File: config.mk
export PLATFORM = asap7
export DESIGN_NAME = restoring_divider
export DESIGN_NICKNAME = d
export VERILOG_FILES = /design/src/rtl/restoring_divider.sv
export SDC_FILE = /design/constraint.sdc
export NUM_CORES = 1
export LEC_CHECK = 0
export BUFFER_PORTS_ARGS = -buffer_cell BUFx2_ASAP7_75t_R
export CAP_MARGIN = 0
export CORE_MARGIN = 1.2
export CORE_UTILIZATION = 25
export CORNER = TC
export CTS_BUF_LIST = BUFx8_ASAP7_75t_R
export CTS_CLUSTER_SIZE = 28
export DETAILED_ROUTE_END_ITERATION = 10
export HOLD_SLACK_MARGIN = 12.0
export SLEW_MARGIN = 20
export SYNTH_ARGS = -nofsm -noshare
export SYNTH_HDL_FRONTEND = slang
export SYNTH_SLANG_ARGS = --single-unit
File: constraint.sdc
# times in ps, capacitances in fF
create_clock -name clk -period 1000 [get_ports clk]
set_input_delay 250 -clock clk [delete_from_list [all_inputs] [get_ports clk]]
set_output_delay 250 -clock clk [all_outputs]
set_load 1 [all_outputs]
File: src/rtl/restoring_divider.sv
//------------------------------------------------------------------------------
// +--------------------------------------------------------------------------+
// | Module      : restoring_divider                                          |
// | Description : Multi-cycle unsigned restoring divider. One shift cycle    |
// |               and one trial-subtract cycle per quotient bit, so a        |
// |               result is ready 2*WIDTH edges after the START capture edge.|
// | Revision    : 1.0 - initial release                                      |
// +--------------------------------------------------------------------------+
//
// Ports
//   clk        in   rising-edge clock
//   n_reset    in   asynchronous active-low reset
//   START      in   start request in Idle, acknowledge in Stop
//   dividend   in   WIDTH  numerator, sampled on the capture edge only
//   divisor    in   WIDTH  denominator, sampled on the capture edge only
//   quotient   out  WIDTH  working/result quotient
//   remainder  out  WIDTH  working/result remainder
//   READY      out  high while results are held in Stop
//   DIVZERO    out  divide-by-zero flag, valid with READY
//
// Build option
//   DIVZERO_DETECT_EN : when defined, a zero divisor short-cuts to Stop one
//                       edge after capture with DIVZERO set. When undefined,
//                       DIVZERO stays 0 and a zero divisor runs the full
//                       algorithm, which yields the same quotient/remainder.
//------------------------------------------------------------------------------
`default_nettype none

module restoring_divider #(
    parameter int WIDTH = 8
) (
    input  logic             clk,
    input  logic             n_reset,
    input  logic             START,
    input  logic [WIDTH-1:0] dividend,
    input  logic [WIDTH-1:0] divisor,
    output logic [WIDTH-1:0] quotient,
    output logic [WIDTH-1:0] remainder,
    output logic             READY,
    output logic             DIVZERO
);

    localparam int              CW           = $clog2(WIDTH + 1);
    localparam logic [CW-1:0]   C_COUNT_INIT = CW'(WIDTH);

`ifdef DIVZERO_DETECT_EN
    localparam bit              C_DZ_EN      = 1'b1;
`else
    localparam bit              C_DZ_EN      = 1'b0;
`endif

    typedef enum logic [1:0] {
        S_IDLE  = 2'd0,
        S_SHIFT = 2'd1,
        S_SUB   = 2'd2,
        S_STOP  = 2'd3
    } state_t;

    state_t           state_q;
    logic [WIDTH-1:0] q_q;        // quotient / dividend shift register
    logic [WIDTH-1:0] d_q;        // captured divisor
    logic [WIDTH:0]   r_q;        // partial remainder, one guard bit
    logic [CW-1:0]    cnt_q;      // quotient bits still to produce
    logic             ready_q;
    logic             divz_q;

    logic [WIDTH:0]   r_diff_d;
    logic [CW-1:0]    cnt_d;
    logic             r_ge_d;

    assign r_diff_d = r_q - {1'b0, d_q};
    assign r_ge_d   = (r_q >= {1'b0, d_q});
    assign cnt_d    = cnt_q - CW'(1);

    always_ff @(posedge clk or negedge n_reset) begin
        if (!n_reset) begin
            state_q <= S_IDLE;
            q_q     <= '0;
            d_q     <= '0;
            r_q     <= '0;
            cnt_q   <= C_COUNT_INIT;
            ready_q <= 1'b0;
            divz_q  <= 1'b0;
        end else begin
            case (state_q)
                S_IDLE: begin
                    if (START) begin
                        q_q     <= dividend;
                        d_q     <= divisor;
                        r_q     <= '0;
                        cnt_q   <= C_COUNT_INIT;
                        state_q <= S_SHIFT;
                    end
                end

                S_SHIFT: begin
                    if (C_DZ_EN && (d_q == '0)) begin
                        // Q still holds the untouched dividend here.
                        r_q     <= {1'b0, q_q};
                        q_q     <= '1;
                        divz_q  <= 1'b1;
                        ready_q <= 1'b1;
                        state_q <= S_STOP;
                    end else begin
                        r_q     <= {r_q[WIDTH-1:0], q_q[WIDTH-1]};
                        q_q     <= {q_q[WIDTH-2:0], 1'b0};
                        state_q <= S_SUB;
                    end
                end

                S_SUB: begin
                    // Only commit the subtraction when it does not go
                    // negative; otherwise R is left as is (the restore).
                    if (r_ge_d) begin
                        r_q    <= r_diff_d;
                        q_q[0] <= 1'b1;
                    end
                    cnt_q <= cnt_d;
                    if (cnt_d == '0) begin
                        ready_q <= 1'b1;
                        state_q <= S_STOP;
                    end else begin
                        state_q <= S_SHIFT;
                    end
                end

                S_STOP: begin
                    if (START) begin
                        q_q     <= '0;
                        d_q     <= '0;
                        r_q     <= '0;
                        cnt_q   <= C_COUNT_INIT;
                        ready_q <= 1'b0;
                        divz_q  <= 1'b0;
                        state_q <= S_IDLE;
                    end
                end

                default: begin
                    q_q     <= '0;
                    d_q     <= '0;
                    r_q     <= '0;
                    cnt_q   <= C_COUNT_INIT;
                    ready_q <= 1'b0;
                    divz_q  <= 1'b0;
                    state_q <= S_IDLE;
                end
            endcase
        end
    end

    assign quotient  = q_q;
    assign remainder = r_q[WIDTH-1:0];
    assign READY     = ready_q;
    assign DIVZERO   = divz_q;

endmodule

`default_nettype wire

==> run_results.csv, run 1 <==
group,metric,value,unit
setup_path,r2r_end,"cnt_q[3]$_DFFE_PN1P_",
clock_network,cts_buffer_depth,2,
setup_path,startpoint_type,"flop",
global_routing,grt-ovfl-total,0,
sta,clock_skew,1.92,ps
clock_network,cts-resized-gates,0,
placed_design,post-dp-hpwl,530,um
global_routing,grt_pass1_wl,1.09,mm
setup_path,rrSetupSlack,566,ps
setup_path,r2r.worst_path.cells,5,
clock_network,clkLatencyLatePin,47,ps
cells_and_area,synthesis_to_finish_area_growth,18.9,%
status,status,"completed",
drt,firstDrtPassIters,4,
clock_network,holdBufCountCts,0,
die,rows,41,
cells_and_area,final_nets,312,
sta,worst_slew_pin_slew,189,ps
power,vdd.ir_drop.worst,0.00147,V
drt,drt_drc_violations_left,0,
power,comb_power_share,57.0,%
drt,detail_route.wirelength,692,um
drt,wl_per_cell,1.85,um
synthesis,netlist_top_cells_count,"42 x INVx1_ASAP7_75t_R, 32 x DFFASRHQNx1_ASAP7_75t_R, 18 x BUFx2_ASAP7_75t_R",
die,boundaryPins,37,
power,power.clock.fraction,12.6,%
setup_path,path_class,"reg -> out",
clock_network,cts_root_buf,"BUFx8_ASAP7_75t_R",
global_routing,maximum_number_of_pins_on_one_net_before_global_route_repair,33,
sta,report.final.hold_viol_count,0,
sta,final_worst_path_cycle_share,43.7,%
clock_network,cts.repair_timing.setup_buffer_count,0,
synthesis,netlist-cell-type-count,33,
sta,final.min_clock_period,437,ps
synthesis,cell_accounting_for_the_most_synthesized_area,"DFFASRHQNx1_ASAP7_75t_R",
global_routing,number_of_global_route_vias_before_repair,2208,
cells_and_area,drive_above_1_share,30.0,%
hold_path,hp-start,"READY$_DFFE_PN0P_",
clock_network,worst_setup_hold_path_clk_slew,14,ps
setup_path,critPathMaxFanout,5,
die,fp.coreArea,124,um^2
die,die_h,13.7,um
clock_network,cts_htree_levels,2,
synthesis,synth-warning-count,1,
drt,detail_route.vias_per_cell,6.29,
synthesis,dominant_register_cell_in_the_synthesized_netlist,"DFFASRHQNx1_ASAP7_75t_R",
synthesis,yosysSeqAreaShare,38.3,%
die,start_util,25.6,%
sta,timing.final.max_slew_violations,0,
synthesis,postSynthAreaPerCell,0.133,um^2
drt,dr_wl_m4,53,um
drt,m2_length,276,um
power,power_leakage,0.0229,uW
drt,wl_m3,326,um
drt,drtAntennaViolNets,0,
power,power.share.switching,39.9,%
die,die-area,187,um^2
cells_and_area,postLayoutCellArea,37.7,um^2
sta,max_slew_margin,40.9,%
cells_and_area,number_of_antenna_repair_diodes,0,
drt,route.vias.total,2359,
setup_path,crit_end,"remainder[5]",
sta,achievable-frequency,2.29,GHz
synthesis,synth_most_common_cell,"INVx1_ASAP7_75t_R",
setup_path,worst-endpoint-required,750,ps
clock_network,tritoncts_clock_tree,"built",
synthesis,ys_top_cells_by_area,"DFFASRHQNx1_ASAP7_75t_R 38%, AO221x1_ASAP7_75t_R 7.8%, INVx1_ASAP7_75t_R 5.8%",
placed_design,gp_congestion,0.548,
clock_network,cts_buffers,5,
setup_path,end_kind,"output pin",
placed_design,detailed_place.area,36.5,um^2
run,max_cap_viol_count,0,
hold_path,worstHoldPathType,"reg -> reg",
sta,timing.final.setup_violations,0,
power,p_switching,107,uW
power,seq_power_share,30.4,%
synthesis,ys_seq_elements,32,
cells_and_area,postLayoutCoreUtil,30.4,%
power,internal-power,161,uW
synthesis,post-synth-top-area-fraction,38.3,%
setup_path,crit_start,"r_q[5]$_DFFE_PN0P_",
power,power.density,7110,nW/um^2
drt,first_iter_violations,44,
synthesis,postSynth.asyncResetShare,100,%
placed_design,io_buffers,35,
synthesis,synthesis.instances,238,
global_routing,grt_usage,4.63,%
sta,tns,0,ps
die,die_width,13.7,um
sta,grt_setup_unrepaired,"false",
synthesis,post_synth_instance_area,31.7,um^2
setup_path,r2r_start,"state_q[0]$_DFFE_PN0P_",
clock_network,tritoncts_num_sinks,32,
setup_path,worst-endpoint-arrival,187,ps
[worst max-delay path: stages, from the launching register on]
cell and delay [ps]:
DFFASRHQNx1_ASAP7_75t_R 74, INVx1_ASAP7_75t_R 36, BUFx2_ASAP7_75t_R 29
[metal layers]
metal | GRT usage [%] | vias up | part of all wire (%)
M1 | - | 901 | -
M2 | 10.7 | 1313 | 40
M3 | 8.89 | 113 | 47
M4 | 1.39 | 32 | 7.7
M5 | 1.77 | 0 | 5.1
M6 | 0 | 0 | 0
M7 | 0 | - | 0
[layout by cell type, fill, tap and decap left out, drive strengths merged, types with 3 or more instances in the layout]
cell,count
AND5,3
AO22,3
AOI21,3
OR3,9
AND3,4
OAI21,8
OA21,12
INV,46
DFFASRHQN,32
TIEHI,32
AOI22,3
AO32,9
NAND2,11
BUF,41
MAJ,4
XNOR2,9
AO21,12
NOR2,3
AO221,17
OAI22,4
AND2,14
[state kept, by name, summed over array words and instances (netlist names)]
register  count
r_q           9
READY         1
cnt_q         4
d_q           8
state_q       2
quotient      8
[per-stage QoR]
step,total power [uW],instances,worst slack (ps),hold slack [ps]
final,268,375,563,62.7
after global placement,235,367,533,64.6
after floorplan,213,269,548,58.5
after global routing,279,375,546,65.9
after CTS,269,375,563,62.3
after detailed placement,235,367,529,61.9
[worst min-delay path by stage]
stage                   endpoint  cells after the start
3_5_place_dp   READY$_DFFE_PN0P_                      1
6_report       READY$_DFFE_PN0P_                      1
5_1_grt        READY$_DFFE_PN0P_                      1
3_3_place_gp   READY$_DFFE_PN0P_                      1
2_1_floorplan  READY$_DFFE_PN0P_                      1
4_1_cts        READY$_DFFE_PN0P_                      1
[final cells by class]
cell class                      count  area [um^2]
Inverter                           44         1.95
Clock inverter                      2       0.0875
Timing Repair Buffer               35         2.55
Multi-Input combinational cell    141         16.1
Tie cell                           33         1.44
Fill cell                         601         86.1
Sequential cell                    32         12.1
Tap cell                           82         2.39
Clock buffer                        6         1.05
[cells by family after synthesis]
kind of cell | count (synthesis) | synth area share, %
buf+inv | 63 | 10.8
other cells | 2 | 0.276
compound gates | 74 | 28.1
fa+ha+maj | 5 | 2.30
simple gates | 52 | 15.2
xor+xnor | 10 | 5.06
flops | 32 | 38.3
[power by group through the flow]
stage,logic (uW),registers (uW),clock network (uW)
2_1_floorplan,140,73.8,0
3_3_place_gp,153,82.2,0
3_5_place_dp,153,82.4,0
4_1_cts,154,81.8,34.2
5_1_grt,161,83.4,35.4
6_report,153,81.5,33.7
Note: power is estimated with default switching activity, not from simulation.
==> run 2: changes to the inputs <==
--- a/config.mk
+++ b/config.mk
@@ -5,6 +5,7 @@
 export SDC_FILE = /design/constraint.sdc
 export NUM_CORES = 1
 export LEC_CHECK = 0
+export ABC_AREA = 1
 export BUFFER_PORTS_ARGS = -buffer_cell BUFx2_ASAP7_75t_R
 export CAP_MARGIN = 0
 export CORE_MARGIN = 1.2
==> constraint.sdc (replaced) <==
# times in ps, capacitances in fF
create_clock -name clk -period 365 [get_ports clk]
set_input_delay 91.25 -clock clk [delete_from_list [all_inputs] [get_ports clk]]
set_output_delay 91.25 -clock clk [all_outputs]
set_load 1 [all_outputs]
==> run 2 against run 1 <==
  * Register-to-register slack got worse by 530 ps
  * Flip-flop and latch count did not move
  * Via count rose by 0.68%
  * Critical endpoint is now r_q[6]$_DFFE_PN0P_
  * Highest routed layer unchanged
==> run_results.csv, run 2 <==
group,metric,value,unit
synthesis,dominant_register_cell_in_the_synthesized_netlist,"DFFASRHQNx1_ASAP7_75t_R",
synthesis,postSynthAreaPerCell,0.129,um^2
setup_path,startpoint_type,"flop",
sta,max_slew_margin,67.0,%
synthesis,synthSimpleGateAreaFrac,19.9,%
global_routing,grt_usage,4.53,%
setup_path,r2r.worst_path.cells,9,
clock_network,cts-resized-gates,0,
drt,first_iter_violations,30,
drt,detail_route.wirelength,691,um
die,die-area,194,um^2
synthesis,netlist-cell-type-count,33,
power,power.density,20300,nW/um^2
global_routing,maximum_number_of_pins_on_one_net_before_global_route_repair,18,
sta,clock_skew,1.82,ps
cells_and_area,number_of_antenna_repair_diodes,0,
clock_network,worst_setup_hold_path_clk_slew,14,ps
hold_path,worstHoldPathType,"in -> async",
setup_path,end_kind,"flop",
cells_and_area,postLayoutCellArea,40.0,um^2
cells_and_area,largest_reg_flops,9,
cells_and_area,max_flop_register,"r_q",
synthesis,post_synth_fa_ha_maj_area_fraction,0.615,%
drt,detail_route.vias_per_cell,5.88,
setup_path,critPathMaxFanout,9,
placed_design,gp_congestion,0.544,
synthesis,complex_gate_fraction_of_the_synthesized_area,26.4,%
placed_design,detailed_place.area,38.7,um^2
synthesis,netlist_top_cells_count,"35 x INVx1_ASAP7_75t_R, 32 x DFFASRHQNx1_ASAP7_75t_R, 27 x NAND2x1_ASAP7_75t_R",
synthesis,synth_most_common_cell,"INVx1_ASAP7_75t_R",
drt,drt_drc_violations_left,0,
sta,timing.final.setup_violations,0,
synthesis,synth-warning-count,1,
drt,firstDrtPassIters,2,
sta,achievable-frequency,3.05,GHz
sta,grt_setup_unrepaired,"false",
sta,final_worst_path_cycle_share,89.7,%
clock_network,cts_root_buf,"BUFx8_ASAP7_75t_R",
die,boundaryPins,37,
global_routing,grt_pass1_wl,1.12,mm
die,die_h,13.9,um
cells_and_area,multi_input_combinational_cell_area,17.5,um^2
drt,wl_m3,331,um
setup_path,worst-endpoint-required,394,ps
run,max_cap_viol_count,0,
setup_path,worst-endpoint-arrival,356,ps
sta,final.min_clock_period,328,ps
sta,report.final.hold_viol_count,0,
clock_network,holdBufCountCts,0,
global_routing,number_of_global_route_vias_before_repair,2257,
synthesis,main_combinational_cell_family_by_area_after_synthesis,"compound AO/OA/AOI/OAI gates",
cells_and_area,most-common-layout-cells,"35 x INVx1_ASAP7_75t_R, 35 x BUFx2_ASAP7_75t_R, 32 x DFFASRHQNx1_ASAP7_75t_R, 32 x TIEHIx1_ASAP7_75t_R, 27 x NAND2x1_ASAP7_75t_R",
cells_and_area,final_nets,339,
setup_path,path_class,"reg -> reg",
clock_network,cts_htree_levels,2,
sta,tns,0,ps
die,start_util,25.6,%
drt,route.vias.total,2375,
synthesis,ys_top_cells_by_area,"DFFASRHQNx1_ASAP7_75t_R 37%, NAND2x1_ASAP7_75t_R 7.1%, OAI21x1_ASAP7_75t_R 6.3%",
power,vdd.ir_drop.worst,0.00347,V
synthesis,synthesis.instances,257,
clock_network,clkLatencyLatePin,47,ps
sta,timing.final.max_slew_violations,0,
clock_network,cts.repair_timing.setup_buffer_count,0,
cells_and_area,drive_above_1_share,26.6,%
setup_path,rrSetupSlack,37,ps
synthesis,post-synth-top-area-fraction,36.5,%
placed_design,post-dp-hpwl,544,um
synthesis,post_synth_instance_area,33.2,um^2
setup_path,r2r_start,"d_q[0]$_DFFE_PN0P_",
placed_design,io_buffers,35,
die,die_width,13.9,um
drt,drtAntennaViolNets,0,
status,status,"completed",
synthesis,yosysSeqAreaShare,36.5,%
synthesis,postSynth.asyncResetShare,100,%
cells_and_area,seqCellArea,12.1,um^2
die,rows,42,
sta,worst_slew_pin_slew,106,ps
cells_and_area,fillers,609,
clock_network,tritoncts_clock_tree,"built",
synthesis,yosys.area_share.xor_xnor,5.97,%
clock_network,tritoncts_num_sinks,32,
cells_and_area,synthesis_to_finish_area_growth,20.4,%
synthesis,cell_accounting_for_the_most_synthesized_area,"DFFASRHQNx1_ASAP7_75t_R",
clock_network,cts_buffers,5,
die,fp.coreArea,130,um^2
global_routing,grt-ovfl-total,0,
power,power_leakage,0.0251,uW
drt,dr_wl_m4,60,um
clock_network,cts_buffer_depth,2,
setup_path,r2r_end,"r_q[6]$_DFFE_PN0P_",
drt,m2_length,283,um
synthesis,ys_seq_elements,32,
drt,wl_per_cell,1.71,um
[run 2: changes by cell type after synthesis, moves of 5 or more]
cell / previous run / this run
BUFx2_ASAP7_75t_R: 18 / 13
OR3x1_ASAP7_75t_R: 9 / 3
XNOR2x2_ASAP7_75t_R: 9 / 4
AOI21x1_ASAP7_75t_R: 3 / 17
INVx1_ASAP7_75t_R: 42 / 35
AND2x2_ASAP7_75t_R: 14 / 9
INVx2_ASAP7_75t_R: 2 / 8
NAND2x1_ASAP7_75t_R: 11 / 27
OA21x2_ASAP7_75t_R: 12 / 4
AO22x1_ASAP7_75t_R: 3 / 8
OAI21x1_ASAP7_75t_R: 8 / 18
NOR2x1_ASAP7_75t_R: 3 / 20
AO221x1_ASAP7_75t_R: 17 / 0
[run 2: metal layers]
| layer | global-route usage [%] | up-vias | part of all wire (%) |
|---|---|---|---|
| M3 | 8.81 | 116 | 48 |
| M4 | 1.80 | 21 | 8.7 |
| M2 | 10.3 | 1325 | 41 |
| M1 | - | 913 | - |
| M5 | 1.15 | 0 | 2.3 |
| M6 | 0 | 0 | 0 |
| M7 | 0 | - | 0 |
[run 2: cells by family (layout without fill, tap and decap cells)]
kind of cell / Yosys count / count (layout)
DFF: 32 / 32
AOI/OAI and AO/OA: 76 / 76
buffers and inverters: 61 / 93
other: 2 / 33
adders and majority gates: 1 / 1
xor gates and xnor gates: 12 / 12
and+or+nand+nor: 73 / 73
[run 2: area by class of cell]
| class | count | area share (%) |
|---|---|---|
| clock buffers | 7 | 3.06 |
| flip-flops and latches | 32 | 30.4 |
| clock inverters | 1 | 0.182 |
| tie cells | 33 | 3.61 |
| well taps | 84 | 6.13 |
| multi-input cells | 162 | 43.9 |
| inverters | 46 | 5.55 |
| repair buffers | 39 | 7.26 |
[run 2: worst max-delay path, stage by stage, from the launching register on]
cell                     delay [ps]
DFFASRHQNx1_ASAP7_75t_R          71
INVx1_ASAP7_75t_R                21
NAND2x1_ASAP7_75t_R              14
FAx1_ASAP7_75t_R                 39
NOR2x1_ASAP7_75t_R               25
OAI21x1_ASAP7_75t_R              25
OAI21x1_ASAP7_75t_R              18
OAI21x1_ASAP7_75t_R              53
NOR2x1_ASAP7_75t_R               25
AOI21x1_ASAP7_75t_R              15
[run 2: how the worst max path moves through the flow]
stage                       startpoint                 end  slack, ps  depth (start not counted)
floorplan           d_q[0]$_DFFE_PN0P_  r_q[5]$_DFFE_PN0P_         58                          9
global placement    d_q[0]$_DFFE_PN0P_  r_q[7]$_DFFE_PN0P_         42                          9
detailed placement  d_q[0]$_DFFE_PN0P_  r_q[7]$_DFFE_PN0P_         35                          9
CTS                 d_q[0]$_DFFE_PN0P_  r_q[6]$_DFFE_PN0P_         37                          9
global route        d_q[0]$_DFFE_PN0P_  r_q[5]$_DFFE_PN0P_         19                          9
finish              d_q[0]$_DFFE_PN0P_  r_q[6]$_DFFE_PN0P_         37                          9
[run 2: power by group]
group          internal [uW]  total, uW  switching, uW
clock                   65.8        105           38.8
sequential               156        203           47.5
combinational            207        503            296
total                    429        811            382
[run 2: per-stage QoR]
stage | std cells | total power (uW) | hold slack, ps | utilization (%) | setup WS (ps)
floorplan | 288 | 645 | 64.6 | - | 57.5
global placement | 396 | 709 | 69.3 | 29.8 | 42.4
detailed placement | 396 | 712 | 69.7 | 29.8 | 35.3
CTS | 404 | 818 | 52.7 | 30.8 | 37.0
global route | 404 | 850 | 51.1 | 30.8 | 18.6
finish | 404 | 811 | 51.4 | 30.8 | 37.5
==> run 3: changes to the inputs <==
==> constraint.sdc (replaced) <==
# times in ps, capacitances in fF
create_clock -name clk -period 270 [get_ports clk]
set_input_delay 67.5 -clock clk [delete_from_list [all_inputs] [get_ports clk]]
set_output_delay 67.5 -clock clk [all_outputs]
set_load 1 [all_outputs]
==> run 3 against run 2 <==
  * The flow now finishes with violations (negative setup slack)
  * Sequential share of layout area fell by 2.9 points
  * Largest cell class unchanged
  * Largest power group unchanged
  * Cell area rose by 10%
  * Flip-flop and latch count did not move
  * Maximum frequency rose by 20%
  * Routed wire length rose by 6.2%
  * Total power rose by 54%
  * Via count rose by 10%
  * Critical path depth rose by 1
  * Global-route usage rose by 0.26 points
  * Critical endpoint is now r_q[5]$_DFFE_PN0P_
  * Hold slack got worse by 11 ps
  * First-iteration DRC count rose by 97%
  * Register-to-register slack got worse by 39 ps
==> run_results.csv, run 3 (synthesis results as in run 2) <==
group,metric,value,unit
placed_design,gp_congestion,0.525,
clock_network,cts_buffer_depth,2,
placed_design,io_buffers,35,
clock_network,tritoncts_clock_tree,"built",
setup_path,max_stage_delay,61,ps
setup_path,rrSetupSlack,-2,ps
global_routing,grt_usage,4.79,%
die,start_util,25.6,%
placed_design,post-dp-hpwl,581,um
global_routing,grt_pass1_wl,1.20,mm
cells_and_area,final_nets,387,
cells_and_area,synthesis_to_finish_area_growth,33.0,%
cells_and_area,most-common-layout-cells,"50 x BUFx3_ASAP7_75t_R, 35 x INVx1_ASAP7_75t_R, 35 x BUFx2_ASAP7_75t_R, 32 x DFFASRHQNx1_ASAP7_75t_R, 32 x TIEHIx1_ASAP7_75t_R",
cells_and_area,multi_input_combinational_cell_area,17.6,um^2
die,die-area,194,um^2
setup_path,r2r_end,"r_q[5]$_DFFE_PN0P_",
sta,final.min_clock_period,272,ps
setup_path,r2r.worst_path.cells,10,
cells_and_area,layout.cells.most_common,"BUFx3_ASAP7_75t_R",
clock_network,holdBufCountCts,0,
power,power_leakage,0.0309,uW
cells_and_area,drive_above_1_share,36.7,%
power,vdd.ir_drop.worst,0.00529,V
clock_network,tritoncts_num_sinks,32,
cells_and_area,number_of_antenna_repair_diodes,0,
placed_design,placed_cells,442,
drt,detail_route.vias_per_cell,5.81,
die,rows,42,
die,die_h,13.9,um
drt,drtAntennaViolNets,0,
sta,clock_skew,2.65,ps
drt,firstDrtPassIters,2,
global_routing,grt-ovfl-total,0,
sta,max_slew_margin,55.4,%
drt,wl_per_cell,1.62,um
power,power.density,28300,nW/um^2
cells_and_area,seqCellArea,12.1,um^2
clock_network,clkLatencyLatePin,48,ps
setup_path,startpoint_type,"flop",
setup_path,cp_cell_sequence,"INVx1 > NAND2x1 > FAx1 > NOR2x1 > OAI21x1 > OAI21x1 > OAI21x1 > BUFx6f > NOR2x1 > AOI21x1",
status,violations,"negative setup slack",
run,max_cap_viol_count,0,
cells_and_area,final-instance-count-excl-fill,452,
cells_and_area,largest_reg_flops,9,
setup_path,r2r_start,"d_q[0]$_DFFE_PN0P_",
drt,detail_route.wirelength,734,um
setup_path,timing.critical_path.max_delay_family,"compound AO/OA/AOI/OAI gates",
setup_path,critPathBufInv,2,
clock_network,worst_setup_hold_path_clk_slew,16,ps
setup_path,critPathMaxFanout,8,
setup_path,end_kind,"flop",
setup_path,crit_path_top_delay_cell,"DFFASRHQNx1_ASAP7_75t_R",
setup_path,path_class,"reg -> reg",
hold_path,worstHoldPathType,"in -> async",
sta,timing.final.setup_violations,3,
global_routing,number_of_global_route_vias_before_repair,2530,
clock_network,cts_htree_levels,2,
sta,tns,-2.83,ps
die,die_width,13.9,um
clock_network,cts_buffers,5,
sta,final_worst_path_cycle_share,101,%
drt,route.vias.total,2624,
cells_and_area,max_flop_register,"r_q",
setup_path,crit_path_frequent_cell,"OAI21x1_ASAP7_75t_R",
global_routing,maximum_number_of_pins_on_one_net_before_global_route_repair,32,
setup_path,crit_start,"d_q[0]$_DFFE_PN0P_",
setup_path,worst-endpoint-required,299,ps
die,boundaryPins,37,
cells_and_area,fillers,650,
sta,worst_slew_pin_slew,143,ps
sta,timing.final.max_slew_violations,0,
setup_path,worst-endpoint-arrival,301,ps
drt,first_iter_violations,59,
power,post-layout-total-power,1250,uW
sta,achievable-frequency,3.68,GHz
clock_network,cts_root_buf,"BUFx8_ASAP7_75t_R",
drt,drt_drc_violations_left,0,
sta,report.final.hold_viol_count,0,
sta,grt_setup_unrepaired,"true",
sta,setup_slack,-2.01,ps
die,fp.coreArea,130,um^2
status,status,"complete, but fails checks",
## run 3: changes by cell type in the layout (fill, tap and decap cells not counted)
cell,before,now
NOR2x2_ASAP7_75t_R,2,3
BUFx8_ASAP7_75t_R,7,5
BUFx6f_ASAP7_75t_R,0,2
INVx2_ASAP7_75t_R,8,10
AO21x2_ASAP7_75t_R,0,1
AO21x1_ASAP7_75t_R,13,12
INVx5_ASAP7_75t_R,0,1
INVx3_ASAP7_75t_R,4,3
NOR2x1_ASAP7_75t_R,20,19
BUFx3_ASAP7_75t_R,4,50
## run 3: area by class of cell
cell class	instances	share of cell area, %
multi-input cells	162	39.9
flip-flops and latches	32	27.5
repair buffers	87	16.3
well taps	84	5.55
inverters	46	5.02
tie cells	33	3.27
clock buffers	5	1.98
clock inverters	3	0.495
## run 3: repair_timing
item,CTS,global route
resized for setup,0,1
setup buffers,1,1
endpoints found under the setup margin,7,16
pin swaps,4,2
## run 3: stage by stage
| stage | setup slack, ps | area (um^2) | util (%) | hold WS, ps |
|---|---|---|---|---|
| 2_1_floorplan | -37.5 | 34.6 | - | 40.8 |
| 3_3_place_gp | -15.3 | 42.8 | 32.9 | 70.1 |
| 3_5_place_dp | -20.7 | 42.8 | 32.9 | 70.0 |
| 4_1_cts | -4.53 | 44.0 | 33.9 | 44.0 |
| 5_1_grt | -13.1 | 44.1 | 34.0 | 42.9 |
| 6_report | -2.01 | 44.1 | 34.0 | 40.5 |
## run 3: worst register-to-register path, stage delays in order (launching register included)
cell                     delay, ps
DFFASRHQNx1_ASAP7_75t_R         61
INVx1_ASAP7_75t_R               18
NAND2x1_ASAP7_75t_R             14
FAx1_ASAP7_75t_R                36
NOR2x1_ASAP7_75t_R              20
OAI21x1_ASAP7_75t_R             19
OAI21x1_ASAP7_75t_R             16
OAI21x1_ASAP7_75t_R             17
BUFx6f_ASAP7_75t_R              24
NOR2x1_ASAP7_75t_R              15
AOI21x1_ASAP7_75t_R             13
## run 3: worst max path at each step
stage | endpoint | slack, ps | cells after the start
floorplan | r_q[5]$_DFFE_PN0P_ | -37 | 9
global placement | r_q[7]$_DFFE_PN0P_ | -15 | 9
detailed placement | r_q[5]$_DFFE_PN0P_ | -21 | 9
CTS | r_q[4]$_DFFE_PN0P_ | -5 | 9
global route | r_q[2]$_DFFE_PN0P_ | -13 | 10
finish | r_q[5]$_DFFE_PN0P_ | -2 | 10
## run 3: layer usage
layer / wire (um) / global-route usage, %
M7: 0 / 0
M4: 64 / 2.02
M5: 10 / 0.449
M2: 299 / 10.9
M3: 360 / 9.80
M6: 0 / 0
## run 3: power breakdown
group	internal, uW	leakage [uW]	switching [uW]
logic	412	0.0242	458
clock network	67.2	0.00142	56.5
registers	210	0.00523	44.6
